File: src/rtl/jtag_tap_ctrl.sv
// IEEE 1149.1 TAP controller with IR, BYPASS, optional IDCODE and one user data register.
// Define JTAG_TAP_IDCODE_EN to include the IDCODE register and make IDCODE_OP the reset instruction.
module jtag_tap_ctrl #(
  parameter int                  IR_WIDTH  = 4,
  parameter int                  DR_WIDTH  = 32,
  parameter logic [31:0]         IDCODE    = 32'h0000_0001,
  parameter logic [IR_WIDTH-1:0] IDCODE_OP = 'h1,
  parameter logic [IR_WIDTH-1:0] USER_OP   = 'h2
) (
  input  logic                tck,
  input  logic                trst_n,
  input  logic                tms,
  input  logic                tdi,
  output logic                tdo,
  output logic                tdo_en,
  input  logic [DR_WIDTH-1:0] user_dr_in,
  output logic [DR_WIDTH-1:0] user_dr_out,
  output logic                user_update,
  output logic [3:0]          tap_state,
  output logic [IR_WIDTH-1:0] ir_value
);

  typedef enum logic [3:0] {
    EX2_DR   = 4'h0,
    EX1_DR   = 4'h1,
    SH_DR    = 4'h2,
    PAUSE_DR = 4'h3,
    SEL_IR   = 4'h4,
    UPD_DR   = 4'h5,
    CAP_DR   = 4'h6,
    SEL_DR   = 4'h7,
    EX2_IR   = 4'h8,
    EX1_IR   = 4'h9,
    SH_IR    = 4'hA,
    PAUSE_IR = 4'hB,
    RTI      = 4'hC,
    UPD_IR   = 4'hD,
    CAP_IR   = 4'hE,
    TLR      = 4'hF
  } state_t;

  localparam logic [IR_WIDTH-1:0] IR_CAPTURE = {{(IR_WIDTH-1){1'b0}}, 1'b1};

  state_t              state;
  state_t              state_nxt;
  logic [IR_WIDTH-1:0] ir_sr;
  logic [IR_WIDTH:0]   ir_cat;
  logic [DR_WIDTH-1:0] user_sr;
  logic [DR_WIDTH:0]   user_cat;
  logic                byp_sr;
  logic                id_tdo;
  logic                dr_tdo;
  logic                sel_id;
  logic                sel_user;

  assign tap_state = state;
  assign ir_cat    = {tdi, ir_sr};
  assign user_cat  = {tdi, user_sr};

`ifdef JTAG_TAP_IDCODE_EN
  localparam bit                  ID_EN    = 1'b1;
  localparam logic [IR_WIDTH-1:0] IR_RESET = IDCODE_OP;

  logic [31:0] id_sr;

  // IDCODE register: bit 0 is forced to 1 as the standard requires
  always_ff @(posedge tck or negedge trst_n) begin
    if (!trst_n) begin
      id_sr <= '0;
    end else if (sel_id) begin
      if (state == CAP_DR)
        id_sr <= {IDCODE[31:1], 1'b1};
      else if (state == SH_DR)
        id_sr <= {tdi, id_sr[31:1]};
    end
  end

  assign id_tdo = id_sr[0];
`else
  localparam bit                  ID_EN    = 1'b0;
  localparam logic [IR_WIDTH-1:0] IR_RESET = '1;

  assign id_tdo = 1'b0;
`endif

  assign sel_id   = ID_EN && (ir_value == IDCODE_OP);
  assign sel_user = !sel_id && (ir_value == USER_OP);
  assign dr_tdo   = sel_id ? id_tdo : (sel_user ? user_sr[0] : byp_sr);

  always_ff @(posedge tck or negedge trst_n) begin
    if (!trst_n) state <= TLR;
    else         state <= state_nxt;
  end

  always_comb begin
    state_nxt = state;
    unique case (state)
      TLR:      state_nxt = tms ? TLR      : RTI;
      RTI:      state_nxt = tms ? SEL_DR   : RTI;
      SEL_DR:   state_nxt = tms ? SEL_IR   : CAP_DR;
      CAP_DR:   state_nxt = tms ? EX1_DR   : SH_DR;
      SH_DR:    state_nxt = tms ? EX1_DR   : SH_DR;
      EX1_DR:   state_nxt = tms ? UPD_DR   : PAUSE_DR;
      PAUSE_DR: state_nxt = tms ? EX2_DR   : PAUSE_DR;
      EX2_DR:   state_nxt = tms ? UPD_DR   : SH_DR;
      UPD_DR:   state_nxt = tms ? SEL_DR   : RTI;
      SEL_IR:   state_nxt = tms ? TLR      : CAP_IR;
      CAP_IR:   state_nxt = tms ? EX1_IR   : SH_IR;
      SH_IR:    state_nxt = tms ? EX1_IR   : SH_IR;
      EX1_IR:   state_nxt = tms ? UPD_IR   : PAUSE_IR;
      PAUSE_IR: state_nxt = tms ? EX2_IR   : PAUSE_IR;
      EX2_IR:   state_nxt = tms ? UPD_IR   : SH_IR;
      UPD_IR:   state_nxt = tms ? SEL_DR   : RTI;
      default:  state_nxt = TLR;
    endcase
  end

  // Capture and shift on the rising edge; all other states hold the registers
  always_ff @(posedge tck or negedge trst_n) begin
    if (!trst_n) begin
      ir_sr   <= '0;
      user_sr <= '0;
      byp_sr  <= 1'b0;
    end else begin
      case (state)
        CAP_IR: ir_sr <= IR_CAPTURE;
        SH_IR:  ir_sr <= ir_cat[IR_WIDTH:1];
        CAP_DR: begin
          if (sel_user)     user_sr <= user_dr_in;
          else if (!sel_id) byp_sr  <= 1'b0;
        end
        SH_DR: begin
          if (sel_user)     user_sr <= user_cat[DR_WIDTH:1];
          else if (!sel_id) byp_sr  <= tdi;
        end
        default: ;
      endcase
    end
  end

  // Falling-edge side: tdo, update latches and instruction reset in TLR
  always_ff @(negedge tck or negedge trst_n) begin
    if (!trst_n) begin
      tdo         <= 1'b0;
      tdo_en      <= 1'b0;
      user_dr_out <= '0;
      user_update <= 1'b0;
      ir_value    <= IR_RESET;
    end else begin
      tdo_en      <= (state == SH_DR) || (state == SH_IR);
      tdo         <= (state == SH_IR) ? ir_sr[0] : ((state == SH_DR) ? dr_tdo : 1'b0);
      user_update <= (state == UPD_DR) && sel_user;
      if ((state == UPD_DR) && sel_user)
        user_dr_out <= user_sr;
      if (state == UPD_IR)
        ir_value <= ir_sr;
      else if (state == TLR)
        ir_value <= IR_RESET;
    end
  end

endmodule

File: config.mk
export PLATFORM = asap7
export DESIGN_NAME = jtag_tap_ctrl
export DESIGN_NICKNAME = d
export VERILOG_FILES = /design/src/rtl/jtag_tap_ctrl.sv
export SDC_FILE = /design/constraint.sdc
export NUM_CORES = 1
export LEC_CHECK = 0
export ABC_AREA = 1
export CAP_MARGIN = 20
export CORE_ASPECT_RATIO = 1.5
export CORE_UTILIZATION = 65
export CORNER = TC
export DETAILED_ROUTE_END_ITERATION = 6
export DONT_BUFFER_PORTS = 1
export HOLD_SLACK_MARGIN = 6.0
export PLACE_DENSITY_LB_ADDON = 0.25
export SLEW_MARGIN = 10
export SYNTH_ARGS = -nofsm -noshare
export SYNTH_HDL_FRONTEND = slang
export SYNTH_SLANG_ARGS = --single-unit
File: constraint.sdc
# times in ps, capacitances in fF
create_clock -name tck -period 430 [get_ports tck]
set_input_delay 64.5 -clock tck [delete_from_list [all_inputs] [get_ports tck]]
set_output_delay 64.5 -clock tck [all_outputs]
set_load 1 [all_outputs]
==> summary.md, run 1 <==
| Metric | Value |
|---|---|
| Largest delay share family, worst path | `simple AND/OR/NAND/NOR gates` |
| Failing checks | `setup timing` |
| Hold Crit Start | `tms` |
| Area grow syn2layout | `34.1%` |
| Asr flop ratio synth | `100%` |
| Worst endpoint data arrival time | `519 ps` |
| Antenna Cells | `0` |
| Worst slew pin tran | `233 ps` |
| Clock Skews | `20.4 ps` |
| Total grt overflow | `0` |
| R2R depth | `7` |
| CTS root buf | `BUFx4` |
| 1st-pass router iterations | `4` |
| Worst path slowest cell | `DFFASRHQNx1` |
| Sequential Power Share | `38.3%` |
| H-tree depth | `3` |
| Placed cell count | `599` |
| Die Area | `142 um^2` |
| Largest net degree at the start of global routing | `57` |
| DRT iter0 DRCs | `96` |
| Port bufs | `0` |
| Total GRT Usage | `11.8%` |
| Synth top area cells | `DFFASRHQNx1, OAI21x1, NAND3x1` |
| Fill count | `329` |
| Max-cap violations | `0` |
| CP bufs+invs | `3` |
| Post-place instance area | `70.8 um^2` |
| Crit-path cells | `INVx2, AND4x2, NAND2x2, BUFx6f, BUFx12f, NAND2x2, OAI21x1` |
| Critical path type | `reg -> reg` |
| Relative slew slack | `27.3%` |
| WP depth | `7` |
| Number of synthesized register bits | `80` |
| DRC violations left | `0` |
| WHS Path Cells | `3` |
| Crit path to | `user_sr[6]$_DFFE_PN0P_` |
| Switching Fraction | `42.2%` |
| Pwr dens | `12700 mW/mm^2` |
| Multi-input logic area | `28.6 um^2` |
| Site Rows | `44` |
| Top cell type's share of synthesized area | `47.9%` |
| Crit end category | `register` |
| Worst-path clk slew | `29 ps` |
| Worst stage delay on the critical path | `64 ps` |
| Vias | `4704` |
| Register area | `30.3 um^2` |
| Dominant synthesized flop cell | `DFFASRHQNx1` |
| Largest area contributor in the netlist | `DFFASRHQNx1` |
| Layout cell share with drive strength beyond 1 | `29.0%` |
| Hold Vio Cnt, Final | `0` |
| Max Buffers Root-to-Sink | `2` |
| Pleak | `74.1 nW` |
| Clock sink total | `80` |
| Most common cell on crit path | `NAND2x2` |
| Via density per instance | `6.28` |
| Worst VDD drop | `4.24 mV` |
| Worst setup path start | `ir_value[1]$_DFFE_NN1P_` |
| Max-slew violation count | `0` |
| Sequential share of the synthesized area | `47.9%` |
| First-pass GRT wire length | `2.09 mm` |
| Worst-Skew Late Latency | `81 ps` |
| Die Span Y | `14.1 um` |
| Drt wl/cell | `1.86 um` |
| Critical Path RT | `490 ps` |
| Startpoint Class | `register` |
| Vias in the first global route | `4436` |
| Chip Width | `10.1 um` |
| Final setup fails | `69` |
| Layout Nets | `692` |
| Pint | `0.625 mW` |
| Combinational share of power | `45.1%` |
| Maximum fanout along the worst path | `6` |
| Design area | `85.0 um^2` |
| GP Congestion | `0.544` |
| Synth Warn # | `1` |
| Post-detail-place hpwl | `830 um` |
| Io pins | `79` |
| RSZ-0062 raised after global routing | `true` |
| Post-Syn Area | `63.4 um^2` |
| Reg2reg start | `ir_value[1]$_DFFE_NN1P_` |
| Reg2reg setup slack | `-29 ps` |
| Num CTS Buffers | `9` |
| Final cell count without fillers | `749` |
| Core area | `94.9 um^2` |
| Synthesized area per cell | `0.149 um^2` |
| Starting density of the core | `66.7%` |
| Clock power frac | `16.6%` |
| Net Switching | `0.457 mW` |
| Total Routed Length | `1.39 mm` |
| Worst hold path class | `in -> reg` |
| Synth Instances | `425` |
| Post-route setup slack | `-29.5 ps` |
| R2r endpoint | `user_sr[6]$_DFFE_PN0P_` |
| Cell variety after synth | `26` |
| CTS tree | `done` |
| Antenna Nets Post-Route | `0` |
| Outcome | `complete, but fails checks` |
layer usage:
layer	track usage, %	vias up	routed length (um)
M1	-	1719	-
M5	3.86	0	64
M3	27.0	358	791
M6	0	0	0
M7	0	-	0
M4	3.46	62	158
M2	22.8	2565	380
cells in the final DEF, fill, tap and decap left out, types with 2 or more instances in the layout:
cell type      n
DFFASRHQNx1   80
BUFx2         35
INVx5          3
OAI21x1       70
NAND2x2       30
TIEHIx1       80
AO32x1         3
OA21x2         3
AND2x2         4
NAND2x1        8
BUFx4          9
BUFx12f        8
INVx1        115
BUFx3         69
INVx2          5
NOR2x1        37
INVx3          5
BUFx6f        11
NAND3x1       31
AOI22x1        4
AOI21x1       36
BUFx4f         2
AND3x1         2
kinds of logic (layout without fill, tap and decap cells):
kind of cell	after synthesis	after routing	synth area share, %
AOI/OAI and AO/OA	118	118	21.8
buffers and inverters	107	264	9.62
DFF	80	80	47.9
other	1	80	0.0690
and+or+nand+nor	119	119	20.6
sequential cells by signal, indices dropped and copies added, names as in the netlist:
register / cells
tap_state: 4
ir_sr: 4
tdo_en: 1
tdo: 1
user_update: 1
byp_sr: 1
user_dr_out: 32
user_sr: 32
ir_value: 4
what timing repair did:
item,in CTS,in global routing
resized for setup,37,22
pin swaps,4,7
hold endpoints to repair,75,0
endpoints found under the setup margin,70,80
hold buffers,35,0
cloned,6,2
setup buffers,37,19
worst min path at each step:
| stage | to | slack, ps |
|---|---|---|
| 2_1_floorplan | tap_state[0]$_DFF_PN1_ | 38 |
| 3_5_place_dp | user_sr[24]$_DFFE_PN0P_ | 45 |
| 6_report | tap_state[0]$_DFF_PN1_ | 13 |
| 4_1_cts | tap_state[0]$_DFF_PN1_ | 11 |
| 3_3_place_gp | user_sr[24]$_DFFE_PN0P_ | 45 |
| 5_1_grt | tap_state[2]$_DFF_PN1_ | 11 |
area by class of cell:
cell class,count,share of cell area (%)
clock buffer,10,1.22
inverter,83,4.43
tie,80,4.12
clock inverter,45,2.62
timing repair buffer,126,15.2
tap,88,3.02
sequential,80,35.7
multi-input combinational,237,33.7
synthesized netlist by cell type (3+ instances only):
cell type	count
DFFASRHQNx1	80
BUFx3	15
AND2x2	4
NAND3x1	32
NAND2x2	3
NAND2x1	35
NOR2x1	37
AND3x1	3
OAI21x1	70
OA21x2	3
BUFx6f	6
AO32x1	3
INVx1	80
AOI22x1	4
AOI21x1	36
tightest hold or removal path: stages:
cell     delay [ps]
INVx1             8
AOI21x1          14
OAI22x1          10
power by group through the flow:
stage / combinational [mW] / clock (mW) / sequential, mW
floorplan: 0.298 / 0.0211 / 0.421
global placement: 0.352 / 0.0211 / 0.425
detailed placement: 0.358 / 0.0211 / 0.427
CTS: 0.447 / 0.178 / 0.413
global route: 0.509 / 0.190 / 0.420
finish: 0.487 / 0.179 / 0.415
metrics by stage:
stage               setup TNS, ps  total power [mW]  util (%)  hold WS, ps  setup slack (ps)
floorplan                   -1148             0.741         -         37.8             -35.9
global placement            -85.7             0.799      74.5         45.0             -4.83
detailed placement           -187             0.806      74.5         44.5             -8.47
CTS                         -1060              1.04      87.1         10.7             -27.6
global route                -1575              1.12      89.5         11.4             -35.5
finish                      -1119              1.08      89.5         13.0             -29.5
No activity file was read; power rests on OpenSTA's default activity.
==> run 2, diff against run 1 <==
- ABC_CLOCK_PERIOD_IN_PS: default -> 430
- CELL_PAD_IN_SITES_DETAIL_PLACEMENT: default -> 0
- CELL_PAD_IN_SITES_GLOBAL_PLACEMENT: default -> 1
- CORE_UTILIZATION: 65 -> 55
- CTS_CLUSTER_DIAMETER: default -> 40
==> run 2 against run 1 <==
Sequential power barely moved. Sequential cell count did not move. Register-to-register slack improved by 3 ps. Count of clock-buffer cells in the layout rose by 5. First-iteration DRC count fell by 51%. The flow still finishes with violations (setup timing). Die area rose by 15%. Final cell count rose by 0.67%. Critical endpoint is now ir_value[3]. Clock skew rose by 0.96 ps. Highest routed layer unchanged. Clock power rose by 23%.
==> summary.md, run 2 (synthesized netlist as in run 1, its figures left out) <==
| Metric | Value |
|---|---|
| Most common cell after layout, fill and taps aside | `INVx1` |
| Final Util | `76.5%` |
| Clock sink total | `80` |
| Vias in the first global route | `4448` |
| CP bufs+invs | `2` |
| Hold Crit Start | `tms` |
| DRT iter0 DRCs | `47` |
| Area grow syn2layout | `36.0%` |
| Antenna Cells | `0` |
| Worst stage delay on the critical path | `62 ps` |
| Hold EP | `tap_state[0]$_DFF_PN1_` |
| H-tree depth | `3` |
| Worst path slowest cell | `DFFASRHQNx1` |
| Final cell count without fillers | `754` |
| Worst VDD drop | `3.36 mV` |
| Worst slew pin tran | `201 ps` |
| Pleak | `76.1 nW` |
| 1st-pass router iterations | `2` |
| Antenna Nets Post-Route | `0` |
| Num CTS Buffers | `9` |
| Most frequent cells in the layout | `INVx1, DFFASRHQNx1, TIEHIx1` |
| DRC violations left | `0` |
| Outcome | `complete, but fails checks` |
| Chip Width | `10.8 um` |
| Max Buffers Root-to-Sink | `2` |
| Worst-Skew Late Latency | `81 ps` |
| Crit end category | `primary output` |
| Drt wl/cell | `1.70 um` |
| Die Area | `163 um^2` |
| Setup TNS | `-966 ps` |
| Total GRT Usage | `10.2%` |
| Maximum fanout along the worst path | `2` |
| Relative slew slack | `37.1%` |
| Starting density of the core | `56.2%` |
| Layout Nets | `689` |
| Largest net degree at the start of global routing | `64` |
| Largest delay share family, worst path | `flip-flops` |
| Placed cell count | `603` |
| GP Congestion | `0.534` |
| Final setup fails | `69` |
| Worst-path clk slew | `26 ps` |
| Reg2reg setup slack | `-27 ps` |
| Site Rows | `48` |
| Pre-CTS setup slack | `-9.57 ps` |
| Max-slew violation count | `0` |
| Layout cell share with drive strength beyond 1 | `29.2%` |
| Vias | `4510` |
| Port bufs | `0` |
| Die Span Y | `15.1 um` |
| Post-detail-place hpwl | `806 um` |
| Final Power | `1.12 mW` |
| Max-cap violations | `0` |
| R2r endpoint | `user_sr[21]$_DFFE_PN0P_` |
| Worst hold path class | `in -> reg` |
| Biggest regs | `user_dr_out: 32 flops, user_sr: 32 flops` |
| Failing checks | `setup timing` |
| First-pass GRT wire length | `2.09 mm` |
| Total Routed Length | `1.28 mm` |
| Core area | `113 um^2` |
| Total grt overflow | `0` |
| R2R depth | `6` |
| Pwr dens | `13000 mW/mm^2` |
| Hold Vio Cnt, Final | `0` |
| Worst endpoint data arrival time | `393 ps` |
| WHS Path Cells | `3` |
| Post-route setup slack | `-27.2 ps` |
| Clock Skews | `21.4 ps` |
| Critical path type | `reg -> out` |
| Critical Path RT | `366 ps` |
| CTS root buf | `BUFx4` |
| Crit-path cells | `BUFx3, INVx2` |
| Via density per instance | `5.98` |
| RSZ-0062 raised after global routing | `true` |
| CTS tree | `done` |
| Io pins | `79` |
| Startpoint Class | `register` |
| Reg2reg start | `ir_value[2]$_DFFE_NN1P_` |
| Worst setup path start | `ir_value[3]$_DFFE_NN1P_` |
run 2: cell count changes in the layout (fill, tap and decap cells not counted), sizes merged:
cell  delta
BUF      +2
INV      -5
run 2: area by class of cell:
type | instances | area, um^2
Sequential cell | 80 | 30.3
Multi-Input combinational cell | 237 | 28.8
Fill cell | 559 | 26.5
Timing Repair Buffer | 123 | 13.0
Inverter | 83 | 3.76
Tie cell | 80 | 3.50
Tap cell | 96 | 2.80
Clock buffer | 15 | 2.17
Clock inverter | 40 | 1.79
run 2: per-stage QoR:
| stage | hold WS (ps) | area (um^2) |
|---|---|---|
| 2_1_floorplan | 37.8 | 67.8 |
| 3_3_place_gp | 45.7 | 70.6 |
| 3_5_place_dp | 45.7 | 70.6 |
| 4_1_cts | 11.7 | 83.7 |
| 5_1_grt | 10.2 | 86.2 |
| 6_report | 14.4 | 86.2 |
run 2: layer usage:
layer | global-route usage (%) | up-vias | routed length [um]
M1 | - | 1713 | -
M2 | 19.5 | 2503 | 401
M3 | 23.2 | 241 | 716
M4 | 2.31 | 53 | 104
M5 | 4.14 | 0 | 56
M6 | 0 | 0 | 0
M7 | 0 | - | 0
run 2: power breakdown:
| part | switching [mW] | internal [mW] | total, mW |
|---|---|---|---|
| combinational | 0.267 | 0.216 | 0.484 |
| clock | 0.109 | 0.113 | 0.221 |
| sequential | 0.0662 | 0.346 | 0.412 |
| total | 0.442 | 0.674 | 1.12 |
run 2: worst reg2reg max path, delay by kind of cell, from the launching register on:
kind,cells,stage delay (ps)
flops,1,59
compound gates,1,20
simple gates,2,56
buf+inv,3,71
run 2: worst max path at each step:
stage / to / slack, ps / cells past startpoint
after floorplan: user_dr_out[0]$_DFFE_NN0P_ / -36 / 7
after global placement: user_dr_out[18]$_DFFE_NN0P_ / -5 / 6
after detailed placement: user_dr_out[18]$_DFFE_NN0P_ / -10 / 6
after CTS: ir_value[3] / -25 / 2
after global routing: ir_value[3] / -33 / 2
final: ir_value[3] / -27 / 2
run 2: what timing repair did:
| action | 4_1_cts | 5_1_grt |
|---|---|---|
| setup buffers | 38 | 15 |
| hold buffers | 35 | 0 |
| setup endpoints to repair | 69 | 89 |
| pin swaps | 5 | 12 |
| gates cloned | 7 | 2 |
| endpoints found under the hold margin | 75 | 0 |
| gates resized for setup | 29 | 20 |
==> run 3, diff against run 2 <==
- CORE_UTILIZATION: 55 -> 30
- GPL_TIMING_DRIVEN: default -> 0
- PLACE_DENSITY_LB_ADDON: 0.25 -> 0.1
==> run 3 against run 2 <==
Core utilization is 36 points lower. Critical endpoint is now user_dr_out[20]$_DFFE_NN0P_. The flow still finishes with violations (setup timing). Largest power group unchanged. Setup slack better by 9.6 ps. Sequential power hardly changed. Highest routed layer unchanged. Routed wire length is 14% higher. Critical path depth is 5 higher.
==> summary.md, run 3 (synthesized netlist as in run 1, its figures left out) <==
| Metric | Value |
|---|---|
| Chip Width | `13.9 um` |
| GP Congestion | `0.530` |
| Antenna Nets Post-Route | `0` |
| Area grow syn2layout | `33.3%` |
| Reg2reg start | `tap_state[1]$_DFF_PN1_` |
| Layout Nets | `690` |
| Pwr dens | `12500 mW/mm^2` |
| Hold Slack | `12.7 ps` |
| Max-cap violations | `0` |
| Starting density of the core | `30.5%` |
| R2r endpoint | `user_dr_out[20]$_DFFE_NN0P_` |
| Num CTS Buffers | `9` |
| Critical path type | `reg -> reg` |
| Hold Vio Cnt, Final | `0` |
| Post-route setup slack | `-17.6 ps` |
| Worst-Skew Late Latency | `80 ps` |
| Most common cell after layout, fill and taps aside | `INVx1` |
| Design area | `84.5 um^2` |
| Worst slew pin tran | `208 ps` |
| Via density per instance | `5.59` |
| 1st-pass router iterations | `4` |
| Post-detail-place hpwl | `989 um` |
| Largest net degree at the start of global routing | `42` |
| CTS tree | `done` |
| H-tree depth | `3` |
| Worst endpoint data arrival time | `292 ps` |
| Post-place instance area | `71.6 um^2` |
| Outcome | `complete, but fails checks` |
| Layout cell share with drive strength beyond 1 | `24.3%` |
| Die Span Y | `19.8 um` |
| First-pass GRT wire length | `2.25 mm` |
| Max-slew violation count | `0` |
| Port bufs | `0` |
| R2R depth | `7` |
| Total GRT Usage | `6.63%` |
| Site Rows | `65` |
| DRT iter0 DRCs | `48` |
| DRC violations left | `0` |
| Crit path to | `user_dr_out[20]$_DFFE_NN0P_` |
| Drt wl/cell | `1.85 um` |
| Total Routed Length | `1.46 mm` |
| Io pins | `79` |
| Worst setup path start | `tap_state[1]$_DFF_PN1_` |
| Reg2reg setup slack | `-18 ps` |
| Final setup fails | `101` |
| Clock Skews | `18.2 ps` |
| Crit end category | `register` |
| Most frequent cells in the layout | `INVx1, DFFASRHQNx1, TIEHIx1` |
| Worst hold path class | `in -> reg` |
| Relative slew slack | `35.1%` |
| RSZ-0062 raised after global routing | `true` |
| Die Area | `275 um^2` |
| Worst VDD drop | `2.06 mV` |
| CTS root buf | `BUFx4` |
| Worst-path clk slew | `28 ps` |
| Maximum fanout along the worst path | `7` |
| Startpoint Class | `register` |
| Vias | `4414` |
| Failing checks | `setup timing` |
| Pleak | `70.5 nW` |
| Core area | `208 um^2` |
| Fill count | `1181` |
| Vias in the first global route | `4376` |
| Max Buffers Root-to-Sink | `2` |
| Antenna Cells | `0` |
| Biggest regs | `user_dr_out: 32 flops, user_sr: 32 flops` |
| Critical Path RT | `274 ps` |
| Clock sink total | `80` |
| Total grt overflow | `0` |
==> run 3: changes by cell type in the layout (fill, tap and decap cells not counted), moves of 2 or more <==
cell     previous run  this run
NAND2x1             5        35
NAND2x2            33         4
BUFx6f              8        17
BUFx16f             4         0
BUFx3              68        64
INVx1             115       118
BUFx10              3         1
INVx2               5         3
==> run 3: timing repair <==
action                     CTS  global route
gates resized for setup     11            16
setup endpoints to repair  110           110
gates cloned                 0             6
hold buffers                35             0
hold endpoints to repair    75             0
pin swaps                    5             2
setup buffers               44            17
==> run 3: worst min path at each step <==
stage | cells past startpoint | end | startpoint
after floorplan | 0 | tap_state[0]$_DFF_PN1_ | trst_n
after detailed placement | 0 | user_sr[25]$_DFFE_PN0P_ | trst_n
after global placement | 0 | user_sr[19]$_DFFE_PN0P_ | trst_n
after global routing | 2 | tap_state[2]$_DFF_PN1_ | tms
after CTS | 3 | tap_state[0]$_DFF_PN1_ | tms
final | 3 | tap_state[0]$_DFF_PN1_ | tms
==> run 3: critical path, cell delays in order, from the launching register on <==
cell	delay, ps
DFFASRHQNx1	73
INVx3	24
NOR2x2	13
AND3x1	21
BUFx6f	21
AND2x6	32
BUFx6f	26
OAI21x1	12
==> run 3: stage by stage <==
stage | worst slack (ps) | setup TNS, ps | std cells | utilization [%] | power, mW
floorplan | -35.9 | -1148 | 504 | - | 0.741
global placement | -63.4 | -2669 | 634 | 34.5 | 0.779
detailed placement | -61.5 | -2695 | 634 | 34.5 | 0.781
CTS | -18.5 | -1472 | 767 | 39.6 | 1.04
global route | -26.5 | -2184 | 789 | 40.7 | 1.11
finish | -17.6 | -1214 | 789 | 40.7 | 1.06
==> run 3: where the power goes <==
| group | switching [mW] | internal (mW) |
|---|---|---|
| Sequential | 0.0664 | 0.346 |
| Clock | 0.111 | 0.0947 |
| Combinational | 0.247 | 0.191 |
==> run 3: final cells by class <==
cell class | count | area, um^2 | share of cell area, %
multi-input cells | 238 | 27.3 | 32.3
clock buffers | 13 | 1.75 | 2.07
tie cells | 80 | 3.50 | 4.14
inverters | 83 | 3.73 | 4.42
clock inverters | 42 | 1.91 | 2.26
repair buffers | 101 | 8.82 | 10.4
flip-flops and latches | 80 | 30.3 | 35.9
well taps | 130 | 3.79 | 4.49
plain buffers | 22 | 3.35 | 3.97
==> run 3: metal layers <==
layer | up-vias | GRT usage [%] | wire length (um)
M2 | 2507 | 13.3 | 535
M7 | - | 0 | 0
M1 | 1716 | - | -
M3 | 133 | 14.4 | 790
M5 | 0 | 2.59 | 70
M6 | 0 | 0 | 0
M4 | 58 | 1.99 | 66
